<file path="config.mk">
export PLATFORM = ihp-sg13g2
export DESIGN_NAME = demorgan_truth_table_sequencer
export DESIGN_NICKNAME = d
export VERILOG_FILES = /design/src/rtl/demorgan_truth_table_sequencer.sv
export SDC_FILE = /design/constraint.sdc
export NUM_CORES = 1
export LEC_CHECK = 0
export ABC_CLOCK_PERIOD_IN_PS = 980
export BUFFER_PORTS_ARGS = -buffer_cell sg13g2_buf_2
export CAP_MARGIN = 15
export CORE_MARGIN = 25
export CORE_UTILIZATION = 45
export DETAILED_ROUTE_END_ITERATION = 12
export GPL_ROUTABILITY_DRIVEN = 0
export PLACE_DENSITY = 0.69
export SYNTH_ARGS = -nofsm -noshare
export SYNTH_HDL_FRONTEND = slang
export SYNTH_SLANG_ARGS = --single-unit
</file>
<file path="constraint.sdc">
create_clock -name i_clk -period 0.98 [get_ports i_clk]
set_input_delay 0.196 -clock i_clk [delete_from_list [all_inputs] [get_ports i_clk]]
set_output_delay 0.196 -clock i_clk [all_outputs]
set_load 0.02 [all_outputs]
</file>
<file path="src/rtl/demorgan_truth_table_sequencer.sv">
// Steps a 3-input De Morgan gate pair through all 8 vectors and checks
// both outputs against (~a & ~b) | ~c, reporting pass, count and first failure.
module demorgan_truth_table_sequencer #(
    parameter int unsigned SETTLE_CYCLES = 1
) (
    input  logic       i_clk,
    input  logic       i_rst,
    input  logic       i_start,
    input  logic       i_abort,
    input  logic       i_dut_lhs,
    input  logic       i_dut_rhs,
    output logic       o_drive_a,
    output logic       o_drive_b,
    output logic       o_drive_c,
    output logic       o_busy,
    output logic       o_done,
    output logic       o_pass,
    output logic [3:0] o_mismatch_cnt,
    output logic       o_fail_seen,
    output logic [2:0] o_first_fail_vec
);

    localparam logic [1:0] S_IDLE   = 2'd0;
    localparam logic [1:0] S_SETTLE = 2'd1;
    localparam logic [1:0] S_SAMPLE = 2'd2;
    localparam logic [1:0] S_DONE   = 2'd3;

    localparam logic [3:0] SETTLE_LOAD = 4'(SETTLE_CYCLES - 1);

    logic [1:0] r_state;
    logic [2:0] r_vec;
    logic [3:0] r_settle_cnt;
    logic       r_busy;
    logic       r_done;
    logic       r_pass;
    logic [3:0] r_mismatch_cnt;
    logic       r_fail_seen;
    logic [2:0] r_first_fail_vec;

    logic w_golden;
    logic w_vec_fail;

    assign w_golden   = (~r_vec[2] & ~r_vec[1]) | ~r_vec[0];
    assign w_vec_fail = (i_dut_lhs != w_golden) || (i_dut_rhs != w_golden);

    always_ff @(posedge i_clk) begin
        if (i_rst) begin
            r_state          <= S_IDLE;
            r_vec            <= 3'd0;
            r_settle_cnt     <= 4'd0;
            r_busy           <= 1'b0;
            r_done           <= 1'b0;
            r_pass           <= 1'b0;
            r_mismatch_cnt   <= 4'd0;
            r_fail_seen      <= 1'b0;
            r_first_fail_vec <= 3'd0;
        end else begin
            r_done <= 1'b0;
            // Abort in any active state drops the run but keeps partial counts.
            if (i_abort && (r_state != S_IDLE)) begin
                r_state <= S_IDLE;
                r_busy  <= 1'b0;
                r_pass  <= 1'b0;
                r_vec   <= 3'd0;
            end else begin
                case (r_state)
                    S_IDLE: begin
                        if (i_start && !i_abort) begin
                            r_state          <= S_SETTLE;
                            r_vec            <= 3'd0;
                            r_settle_cnt     <= SETTLE_LOAD;
                            r_busy           <= 1'b1;
                            r_pass           <= 1'b0;
                            r_mismatch_cnt   <= 4'd0;
                            r_fail_seen      <= 1'b0;
                            r_first_fail_vec <= 3'd0;
                        end
                    end
                    S_SETTLE: begin
                        if (r_settle_cnt != 4'd0) begin
                            r_settle_cnt <= r_settle_cnt - 4'd1;
                        end else begin
                            r_state <= S_SAMPLE;
                        end
                    end
                    S_SAMPLE: begin
                        if (w_vec_fail) begin
                            r_mismatch_cnt <= r_mismatch_cnt + 4'd1;
                            if (!r_fail_seen) begin
                                r_fail_seen      <= 1'b1;
                                r_first_fail_vec <= r_vec;
                            end
                        end
                        if (r_vec == 3'd7) begin
                            r_state <= S_DONE;
                        end else begin
                            r_vec        <= r_vec + 3'd1;
                            r_settle_cnt <= SETTLE_LOAD;
                            r_state      <= S_SETTLE;
                        end
                    end
                    S_DONE: begin
                        r_done  <= 1'b1;
                        r_pass  <= (r_mismatch_cnt == 4'd0);
                        r_busy  <= 1'b0;
                        r_state <= S_IDLE;
                    end
                    default: begin
                        r_state <= S_IDLE;
                    end
                endcase
            end
        end
    end

    assign o_drive_a        = r_vec[2];
    assign o_drive_b        = r_vec[1];
    assign o_drive_c        = r_vec[0];
    assign o_busy           = r_busy;
    assign o_done           = r_done;
    assign o_pass           = r_pass;
    assign o_mismatch_cnt   = r_mismatch_cnt;
    assign o_fail_seen      = r_fail_seen;
    assign o_first_fail_vec = r_first_fail_vec;

endmodule

</file>
# After elaboration in Yosys (flattened, before gate mapping)
# Index checks and enable logic that the tools add are counted.
# totals
output_inout_bits	14
word_cells	71
mem_count	0
latch_bits	0
ramBits	0
in_bits	6
rom_bits	0
regBits	20
# classes
n_mux	23
addsub	3
n_eq_ne	12
n_shift	0
magnitude_cmp	0
bitwise_logic	6
multipliers	0
div_mod_pow	0
reduce_logical	18
# op_table
operator	count
4-bit 2-to-1 mux	4
3-bit 2-to-1 mux	4
2-bit inequality test, second input constant	6
3-bit one-hot mux with 2 select lines	2
4-bit one-hot mux with 3 select lines	1
5-bit AND reduction	2
2-bit one-hot mux with 4 select lines	1
4-bit one-hot mux with 2 select lines	1
2-bit 2-to-1 mux	3
1-bit one-hot mux with 2 select lines	3
2-bit nonzero test	3
4-bit by 1-bit adder with 4-bit output, second input constant	1
2-bit == test, second input constant	2
4-bit zero test	1
1-bit 2-to-1 mux	4
1-bit inverter	4
2-bit AND reduction	2
4-bit AND reduction	1
4-bit nonzero test	1
4-bit by 1-bit subtractor with 4-bit output, second input constant	1
3-bit by 1-bit adder with 3-bit output, second input constant	1
3-bit == test, second input constant	1
3-bit AND reduction	1
3-bit nonzero test	1
other kinds (9)	11

# Logic depth before layout (Yosys ltp)
# Gate-level depths: netlist of run 1.
# logic_depth
ltp_word	7
depth_mapped	6
mapped_depth_nobuf	5

# Worst setup path before layout of run 1
# No wires, ideal clock.
# synth_timing
path_kind	register -> register
startpoint	register r_vec[2]
endpoint	register r_mismatch_cnt[2] (netlist: o_mismatch_cnt[2])
setup_time_ps	124
arrival_ps	1016
stages_incl_launch_ff	6
slack_ps	-160
synth_period_minus_slack_ps	1140
n_path_buf	0
required_ps	856
path_cell_list	dfrbpq_1 > o21ai_1 > mux2_2 > a21oi_2 > mux2_1 > a21oi_2
# synth_between
elab_chain_cells	7
elab_cells_between_ends	8
cone_classes	3 x eq/ne; 3 x bitwise; 2 x reduce/logical
# synth_lines
element	line	text
start: declaration	31	logic [2:0] r_vec;
start signal: assignment	97	r_vec <= r_vec + 3'd1;
1-bit inverter (*)	43	assign w_golden = (~r_vec[2] & ~r_vec[1]) | ~r_vec[0];
1-bit AND (*)	43	
1-bit bitwise OR (*)	43	
1-bit inequality test	44	assign w_vec_fail = (i_dut_lhs != w_golden) || (i_dut_rhs != w_golden);
1-bit logical OR (*)	44	
2-bit inequality test (no line) (*)	--	
4-bit AND reduction (no line) (*)	--	
end signal: assignment	88	r_mismatch_cnt <= r_mismatch_cnt + 4'd1;
end: declaration	36	logic [3:0] r_mismatch_cnt;
# Every way passes the cells marked *; elsewhere a longest branch is shown, timed or not.
# A chain may end at the register's enable or synchronous reset.

# Final worst setup path of run 1
# Same ends and word-level chain as after synthesis.

==> flow_summary.json, run 1 <==
{
  "grt-ovfl-total": 0,
  "holdPathStages": 2,
  "crit_required_ps": 1060,
  "slowest_stage": "mux2_2",
  "track_usage": 0.0435,
  "metal3_length_um": 1800,
  "nNetsFinal": 221,
  "seq_power_share": 0.708,
  "hp-class": "in -> reg",
  "clkSinkCount": 20,
  "cp-end-kind": "register",
  "fin_worst_skew_ps": 11.1,
  "nWellTaps": 0,
  "die_x_um": 118,
  "slew-limit-headroom": 0.912,
  "grt_pass1_vias": 1156,
  "drive_above_1_share": 0.213,
  "hold_ws_ps": 168,
  "clockPowerShare": 0.199,
  "yosys_register_bits": 20,
  "hold_violations": 0,
  "cpPeakStageDelay_ps": 230,
  "total_leakage_power_uw": 0.104,
  "fanout_violations": 0,
  "wl_per_cell_um": 19.5,
  "status": "finished, violations left",
  "io_buffers": 19,
  "area_delta_synth_final_pct": 33.8,
  "grt_start_max_net_pins": 9,
  "ys_seq_area_frac": 0.478,
  "totalWireLength_um": 4220,
  "antenna_left": 0,
  "route.detailed.drc": 0,
  "die-area_sq_um": 13800,
  "vias_per_cell": 5.20,
  "synth.area.top_cells": "dfrbpq_1 (48%), a21oi_1 (7.5%), nand2b_1 (4.9%)",
  "grt_pass1_wl_um": 6780,
  "syn_avg_cell_area_sq_um": 15.5,
  "setup_viol": 10,
  "p_per_area_nw_per_um2": 576,
  "min_from": "i_rst",
  "firstDrtPassIters": 4,
  "root_buffer": "buf_2",
  "diodes": 0,
  "drtIter0Drc": 86,
  "cts_made_buffers": 5,
  "slew_violations": 0,
  "clock_latency_ps": 200,
  "synth_area_sq_um": 2050,
  "tritoncts": "done",
  "ys_warn_count": 1,
  "synth_top_cell_by_area": "dfrbpq_1",
  "rsz0062_at_grt": "yes",
  "cp-startpoint": "r_vec[2]",
  "vias": 1123,
  "crit_top_cell": "a21oi_2",
  "core_area_sq_um": 4290,
  "r2r_start": "r_vec[2]",
  "worst_slack_ps": -101,
  "worstSetupStartpointType": "register",
  "violations": "setup timing",
  "worstPathCellList": "o21ai_1 > mux2_2 > a21oi_2 > mux2_1 > a21oi_2",
  "clk_pin_slew_ps": 70,
  "maxCapViolCount": 0,
  "fin_crit_ps": 1080,
  "ir_drop_mv": 5.78,
  "yosys.area.top_type_share": 0.478,
  "comb_power_share": 0.093,
  "setup.worst_path.class": "reg -> reg",
  "reg2regPathDepth": 5,
  "ys_types": 27,
  "cp_max_fo": 5,
  "metal2_length_um": 2370,
  "hpwl_um": 3390,
  "switchingPower_uw": 267,
  "max_freq_mhz": 925,
  "antenna_found_initial": 0,
  "initial_core_util": 0.478,
  "row_count": 17,
  "regToRegSetupSlack_ps": -100,
  "pin_count": 20,
  "tightest_slew_ps": 220,
  "p_int_uw": 1310,
  "finish.utilization": 0.640,
  "cts-htree-levels": 2,
  "clockBufferDepth": 2,
  "route.metal4.wl_um": 44,
  "fin_crit_sh": 1.10,
  "swShare": 0.169,
  "die_h_um": 118,
  "cp.arrival_ps": 1160,
  "synthCells": 132
}
-- area by class of cell --
type                    instances  area, sq um
clock buffers                   8         67.1
fillers                       252         1540
inverters                       7         39.9
repair buffers                 60          484
flip-flops and latches         20          987
tie cells                      20          145
multi-input cells             101         1020
-- metal layers --
metal / vias to the layer above / part of all wire / track usage
Metal3: 7 / 0.43 / 0.0676
Metal5: - / 0 / 0
Metal4: 0 / 0.010 / 0
Metal1: 628 / - / -
Metal2: 488 / 0.56 / 0.111
-- flip-flops by register name (all words and copies together) (netlist names) --
name and count:
o_done 1, r_state 2, o_first_fail_vec 3, o_fail_seen 1, o_pass 1, o_mismatch_cnt 4
o_busy 1, r_settle_cnt 4, r_vec 3
-- synth_stat cells --
master     n
a21o_1     3
mux2_2     2
nand3b_1   2
nand3_1    4
a221oi_1   2
dfrbpq_1  20
nand4_1    2
buf_8      1
nor2b_2    1
a21oi_2    2
nor2_1    12
nand2b_1  11
o21ai_1    9
nor2b_1    2
a22oi_1    4
and2_1     1
mux2_1     2
or3_1      1
or2_1      5
a21oi_1   17
or4_1      1
nand2_1   10
tiehi      1
inv_1      7
nor4_1     4
buf_1      2
nor3_1     4
-- path summary, 6_finish.rpt --
| kind | to |
|---|---|
| max | o_mismatch_cnt[2] |
| max reg2reg | o_mismatch_cnt[2] |
| min | o_first_fail_vec[2] |
| min reg2reg | r_settle_cnt[3] |
-- worst max-delay path, delay by kind of cell, from the launching register on --
family	cells	cell delay (ps)
mux	2	430
compound gates	3	340
flops	1	190
-- placed cells by master, fill, tap and decap left out --
cell type / instances
buf_2: 28
nand3_1: 4
buf_1: 39
o21ai_1: 9
nand2b_1: 11
nor2b_2: 2
nand2_1: 8
buf_4: 1
nand2_2: 2
a21oi_2: 4
nor3_1: 3
tiehi: 20
or3_1: 1
nand4_1: 2
nor3_2: 1
a21o_1: 3
a21oi_1: 15
and2_1: 1
inv_1: 6
nor2b_1: 1
nand3b_1: 2
or4_1: 1
or2_1: 5
dfrbpq_2: 4
inv_2: 1
dfrbpq_1: 16
mux2_2: 2
a22oi_1: 4
a221oi_1: 2
nor2_2: 1
mux2_1: 2
nor4_1: 4
nor2_1: 11
-- kinds of logic (layout without fill, tap and decap cells) --
family,count (synthesis),count (layout),share of synthesized area
multiplexers,4,4,0.0372
buffers and inverters,10,75,0.0372
other,1,20,0.00354
AO/OA/AOI/OAI,37,37,0.183
flip-flops,20,20,0.478
AND/OR/NAND/NOR,60,60,0.261
-- what timing repair did --
action	4_1_cts	5_1_grt
endpoints found under the setup margin	12	14
pin swaps	8	6
setup buffers	2	2
hold buffers	0	0
gates resized for setup	4	9
-- power groups by stage --
stage	clock network, uW	registers, uW	logic (uW)
after floorplan	0	1140	81.1
after global placement	0	1140	134
after detailed placement	0	1140	137
after CTS	326	1120	142
after global routing	359	1120	163
final	315	1120	147
-- per-stage QoR --
stage          power, uW  area (sq um)  instances  TNS [ps]  worst slack (ps)
5_1_grt             1640          2740        216     -1310              -148
2_1_floorplan       1220          2190        151      -392             -97.5
4_1_cts             1580          2710        215      -443             -75.3
3_3_place_gp        1270          2610        205      -166             -43.6
3_5_place_dp        1270          2610        205      -440             -81.1
6_report            1580          2740        216      -626              -101
Power figures use the tool's default switching activity.
==> run 2, diff against run 1 <==
--- a/config.mk
+++ b/config.mk
@@ -5,6 +5,7 @@
 export SDC_FILE = /design/constraint.sdc
 export NUM_CORES = 1
 export LEC_CHECK = 0
+export ABC_AREA = 1
 export ABC_CLOCK_PERIOD_IN_PS = 980
 export BUFFER_PORTS_ARGS = -buffer_cell sg13g2_buf_2
 export CAP_MARGIN = 15
==> run 2 against run 1 <==
  * The flow now finishes without violations
  * Clock power fell by 14%
  * Sequential share of layout area rose by 0.46 points
  * Maximum frequency rose by 10%
  * Critical path depth rose by 2
  * Combinational power rose to 2.9 times the previous value
  * Register-to-register slack improved by 100 ps
  * Power rose by 22%
  * Final area fell by 1.5%
  * Critical path type unchanged
==> flow_summary.json, run 2 <==
{
  "ys.flop_type": "dfrbpq_1",
  "pin_count": 20,
  "area_delta_synth_final_pct": 31.0,
  "yosysMostFrequentCell": "nand2_1",
  "die_h_um": 118,
  "fin_worst_skew_ps": 4.71,
  "cp.arrival_ps": 1060,
  "initial_core_util": 0.478,
  "drive_above_1_share": 0.285,
  "clk_pin_slew_ps": 60,
  "clock_latency_ps": 200,
  "drtIter0Drc": 70,
  "clockBufferDepth": 2,
  "place_area_sq_um": 2510,
  "fin_total_pwr_uw": 1920,
  "slew-limit-headroom": 0.914,
  "nNetsFinal": 229,
  "ys_types": 21,
  "diodes": 0,
  "cts_made_buffers": 5,
  "yosys_register_bits": 20,
  "grt_start_max_net_pins": 8,
  "cp_max_fo": 6,
  "grt_pass1_vias": 1137,
  "synth_area_sq_um": 2060,
  "antenna_found_initial": 0,
  "rsz0062_at_grt": "yes",
  "ys_warn_count": 1,
  "nWellTaps": 0,
  "finish.utilization": 0.626,
  "slew_violations": 0,
  "track_usage": 0.0405,
  "final_common_cell": "buf_2",
  "clkSinkCount": 20,
  "grt-ovfl-total": 0,
  "synth_top_cell_by_area": "dfrbpq_1",
  "core_area_sq_um": 4320,
  "synth_common_cells": "nand2_1 (26), dfrbpq_1 (20), nor2_1 (17)",
  "die-area_sq_um": 13900,
  "maxCapViolCount": 0,
  "fin_crit_sh": 0.998,
  "hold_violations": 0,
  "final_area_sq_um": 2700,
  "total_leakage_power_uw": 0.110,
  "syn_avg_cell_area_sq_um": 13.8,
  "setup_viol": 0,
  "row_count": 17,
  "die_x_um": 118,
  "vias_per_cell": 5.12,
  "grt_pass1_wl_um": 6310,
  "cp-end-kind": "register",
  "max_freq_mhz": 1020,
  "totalWireLength_um": 4050,
  "synthCells": 150,
  "synth.area.top_cells": "dfrbpq_1 (47%), nand2_1 (9.1%), a21oi_1 (7.0%)",
  "cts-htree-levels": 2,
  "worstSetupStartpointType": "register",
  "vias": 1132,
  "fanout_violations": 0,
  "fin_crit_ps": 978,
  "crit_required_ps": 1060,
  "tritoncts": "done",
  "status": "finished, final reports clean",
  "antenna_left": 0,
  "final_cell_mix": "buf_2 (29), buf_1 (24), nand2_1 (23), tiehi (20), dfrbpq_1 (17)",
  "tightest_slew_ps": 216,
  "ctsHoldBuffers": 0,
  "setup.worst_path.class": "reg -> reg",
  "p_per_area_nw_per_um2": 712,
  "ir_drop_mv": 4.80,
  "hp-class": "in -> reg",
  "tns_ps": 0,
  "io_buffers": 19,
  "hpwl_um": 3170,
  "wl_per_cell_um": 18.3,
  "route.detailed.drc": 0,
  "ys_seq_area_frac": 0.475,
  "yosys.area.top_type_share": 0.475,
  "root_buffer": "buf_2",
  "firstDrtPassIters": 4
}
-- run 2: area by class of cell --
cell class / count / area, sq um
inverters: 19 / 114
flip-flops and latches: 20 / 985
repair buffers: 49 / 415
multi-input cells: 108 / 998
fillers: 252 / 1610
clock buffers: 5 / 45.4
tie cells: 20 / 145
-- run 2: cells by family after synthesis --
kind of cell           Yosys count  share of synthesized area
flip-flops                      20                      0.475
buffers and inverters           21                     0.0633
AND/OR/NAND/NOR                 84                      0.348
AO/OA/AOI/OAI                   23                      0.103
other                            1                    0.00352
XOR/XNOR                         1                    0.00704
-- run 2: worst max-delay path, cell delays in order (launching register included) --
cell and delay (ps):
dfrbpq_2 230, nor2_2 80, nand2_2 50, nand2_2 60, nor2_2 130, buf_2 130
nand3_1 110, a21oi_2 80
-- run 2: final timing paths --
check,startpoint,endpoint,slack (ps),cells after the start
max,r_state[0],o_mismatch_cnt[2],2,7
min,i_rst,r_settle_cnt[0],180,2
max reg2reg,r_state[0],o_mismatch_cnt[2],2,7
min reg2reg,o_first_fail_vec[0],o_first_fail_vec[0],300,2
-- run 2: per-stage QoR --
stage / hold WS (ps) / instances / setup slack [ps]
3_5_place_dp: 286 / 205 / -33.8
5_1_grt: 169 / 221 / -61.2
2_1_floorplan: 264 / 169 / 17.5
4_1_cts: 164 / 210 / -0.0967
3_3_place_gp: 282 / 205 / -8.66
6_report: 175 / 221 / 2.08
-- run 2: power breakdown --
part | switching [uW] | internal (uW)
registers | 32.7 | 1190
clock network | 169 | 101
logic | 258 | 175
total | 459 | 1470
-- run 2: routing by layer --
layer	routed length, um	track usage	vias up
Metal3	1710	0.0668	36
Metal2	2180	0.0984	479
Metal5	0	0	-
Metal4	169	0.000336	0
Metal1	-	-	617
-- run 2: repair_timing --
action | 4_1_cts | 5_1_grt
pin swaps | 0 | 21
setup buffers | 0 | 11
setup endpoints to repair | 8 | 15
gates cloned | 0 | 0
resized for setup | 3 | 13
==> run 3, diff against run 2 <==
==> constraint.sdc (replaced) <==
create_clock -name i_clk -period 0.98 [get_ports i_clk]
set_input_delay 0.049 -clock i_clk [delete_from_list [all_inputs] [get_ports i_clk]]
set_output_delay 0.049 -clock i_clk [all_outputs]
set_load 0.02 [all_outputs]
==> run 3 against run 2 <==
  * First-iteration DRC count down 7.1%
  * Clock skew about the same
  * Power about the same
  * Critical path depth unchanged
  * Via count down 2.8%
  * Clock power about the same
  * Cell count unchanged
  * Sequential power about the same
  * Global-route usage down 0.095 points
  * Register-to-register slack better by 40 ps
  * Critical endpoint is now r_settle_cnt[1]
  * Final area down 0.81%
  * Clock-buffer cell count unchanged
  * Largest cell class is now sequential cells
  * Highest routed layer unchanged
==> flow_summary.json, run 3 (synthesis results as in run 2) <==
{
  "hp-class": "in -> reg",
  "crit_top_cell": "nor2_2",
  "hpwl_um": 3060,
  "hold_violations": 0,
  "r2r_start": "r_state[0]",
  "crit_family": "simple AND/OR/NAND/NOR gates",
  "cts_made_buffers": 5,
  "fin_total_pwr_uw": 1920,
  "totalWireLength_um": 3830,
  "io_buffers": 19,
  "antenna_found_initial": 0,
  "cpPeakStageDelay_ps": 220,
  "crit_required_ps": 1060,
  "total_leakage_power_uw": 0.109,
  "rsz0062_at_grt": "yes",
  "maxCapViolCount": 0,
  "clkSinkCount": 20,
  "core_area_sq_um": 4320,
  "die-area_sq_um": 13900,
  "drtIter0Drc": 65,
  "firstDrtPassIters": 4,
  "wl_per_cell_um": 17.3,
  "grt_start_max_net_pins": 9,
  "final_cell_mix": "buf_2 (29), nand2_1 (24), buf_1 (23), tiehi (20)",
  "cp_max_fo": 5,
  "grt_pass1_wl_um": 6060,
  "clock_latency_ps": 200,
  "vias_per_cell": 4.98,
  "final_common_cell": "buf_2",
  "clockBufferDepth": 2,
  "row_count": 17,
  "initial_core_util": 0.478,
  "dp_slack_ps": -22.9,
  "worstPathCellList": "nor2_2 > o21ai_1 > nor2_2 > nand2_2 > nand2b_1 > nand2_1 > nor2_1",
  "die_x_um": 118,
  "pin_count": 20,
  "grt_pass1_vias": 1066,
  "worst_slack_ps": 39.8,
  "tritoncts": "done",
  "slew-limit-headroom": 0.926,
  "nWellTaps": 0,
  "cts-htree-levels": 2,
  "cp.arrival_ps": 1020,
  "min_from": "i_abort",
  "cp-startpoint": "r_state[0]",
  "slew_violations": 0,
  "track_usage": 0.0395,
  "root_buffer": "buf_2",
  "nFillCells": 250,
  "worstSetupStartpointType": "register",
  "fin_crit_sh": 0.959,
  "clk_pin_slew_ps": 60,
  "p_per_area_nw_per_um2": 717,
  "nNetsFinal": 229,
  "setup_viol": 0,
  "setup.worst_path.class": "reg -> reg",
  "fin_crit_ps": 940,
  "tightest_slew_ps": 185,
  "vias": 1100,
  "max_freq_mhz": 1060,
  "slowest_stage": "dfrbpq_2",
  "worst-path-buf-inv": 0,
  "antenna_left": 0,
  "ir_drop_mv": 10.4,
  "status": "finished, final reports clean",
  "cp-end-kind": "register",
  "die_h_um": 118,
  "route.detailed.drc": 0,
  "diodes": 0,
  "fanout_violations": 0,
  "fin_worst_skew_ps": 4.62,
  "finish.utilization": 0.621,
  "area_delta_synth_final_pct": 30.0,
  "grt-ovfl-total": 0,
  "drive_above_1_share": 0.271
}
run 3: worst reg2reg max path, stage delays in order (launching register included):
cell and delay (ps):
dfrbpq_2 220, nor2_2 110, o21ai_1 110, nor2_2 120
nand2_2 110, nand2b_1 60, nand2_1 50, nor2_1 50
run 3: area by class of cell:
cell class,instances,area [sq um],share of cell area
clock buffer,5,45.4,0.0169
inverter,19,114,0.0426
multi-input combinational,108,974,0.363
sequential,20,987,0.368
tie,20,145,0.0541
timing repair buffer,49,415,0.155
run 3: routing by layer:
layer | global-route usage | wire length, um
Metal3 | 0.0617 | 1670
Metal2 | 0.101 | 2060
Metal5 | 0 | 0
Metal4 | 0 | 95
run 3: worst paths after layout:
check | to | slack [ps] | cells after the start
min | o_done | 230 | 7
min reg2reg | o_first_fail_vec[1] | 300 | 2
max | r_settle_cnt[1] | 40 | 7
max reg2reg | r_settle_cnt[1] | 40 | 7
run 3: metrics by stage:
| step | instances | TNS (ps) | hold slack [ps] | area [sq um] |
|---|---|---|---|---|
| after floorplan | 169 | 0 | 166 | 2200 |
| after global placement | 205 | 0 | 183 | 2490 |
| after detailed placement | 205 | -33.2 | 190 | 2490 |
| after CTS | 217 | 0 | 207 | 2610 |
| after global routing | 221 | -274 | 224 | 2680 |
| final | 221 | 0 | 226 | 2680 |
run 3: where the power goes:
| group | internal, uW | switching (uW) |
|---|---|---|
| registers | 1190 | 31.2 |
| logic | 176 | 254 |
| clock network | 102 | 172 |
| total | 1470 | 457 |
run 3: repair_timing:
| action | in CTS | in global routing |
|---|---|---|
| gates resized for setup | 2 | 13 |
| pin swaps | 5 | 20 |
| hold buffers | 1 | 0 |
| endpoints found under the hold margin | 1 | 0 |
| setup endpoints to repair | 11 | 13 |
| setup buffers | 7 | 4 |
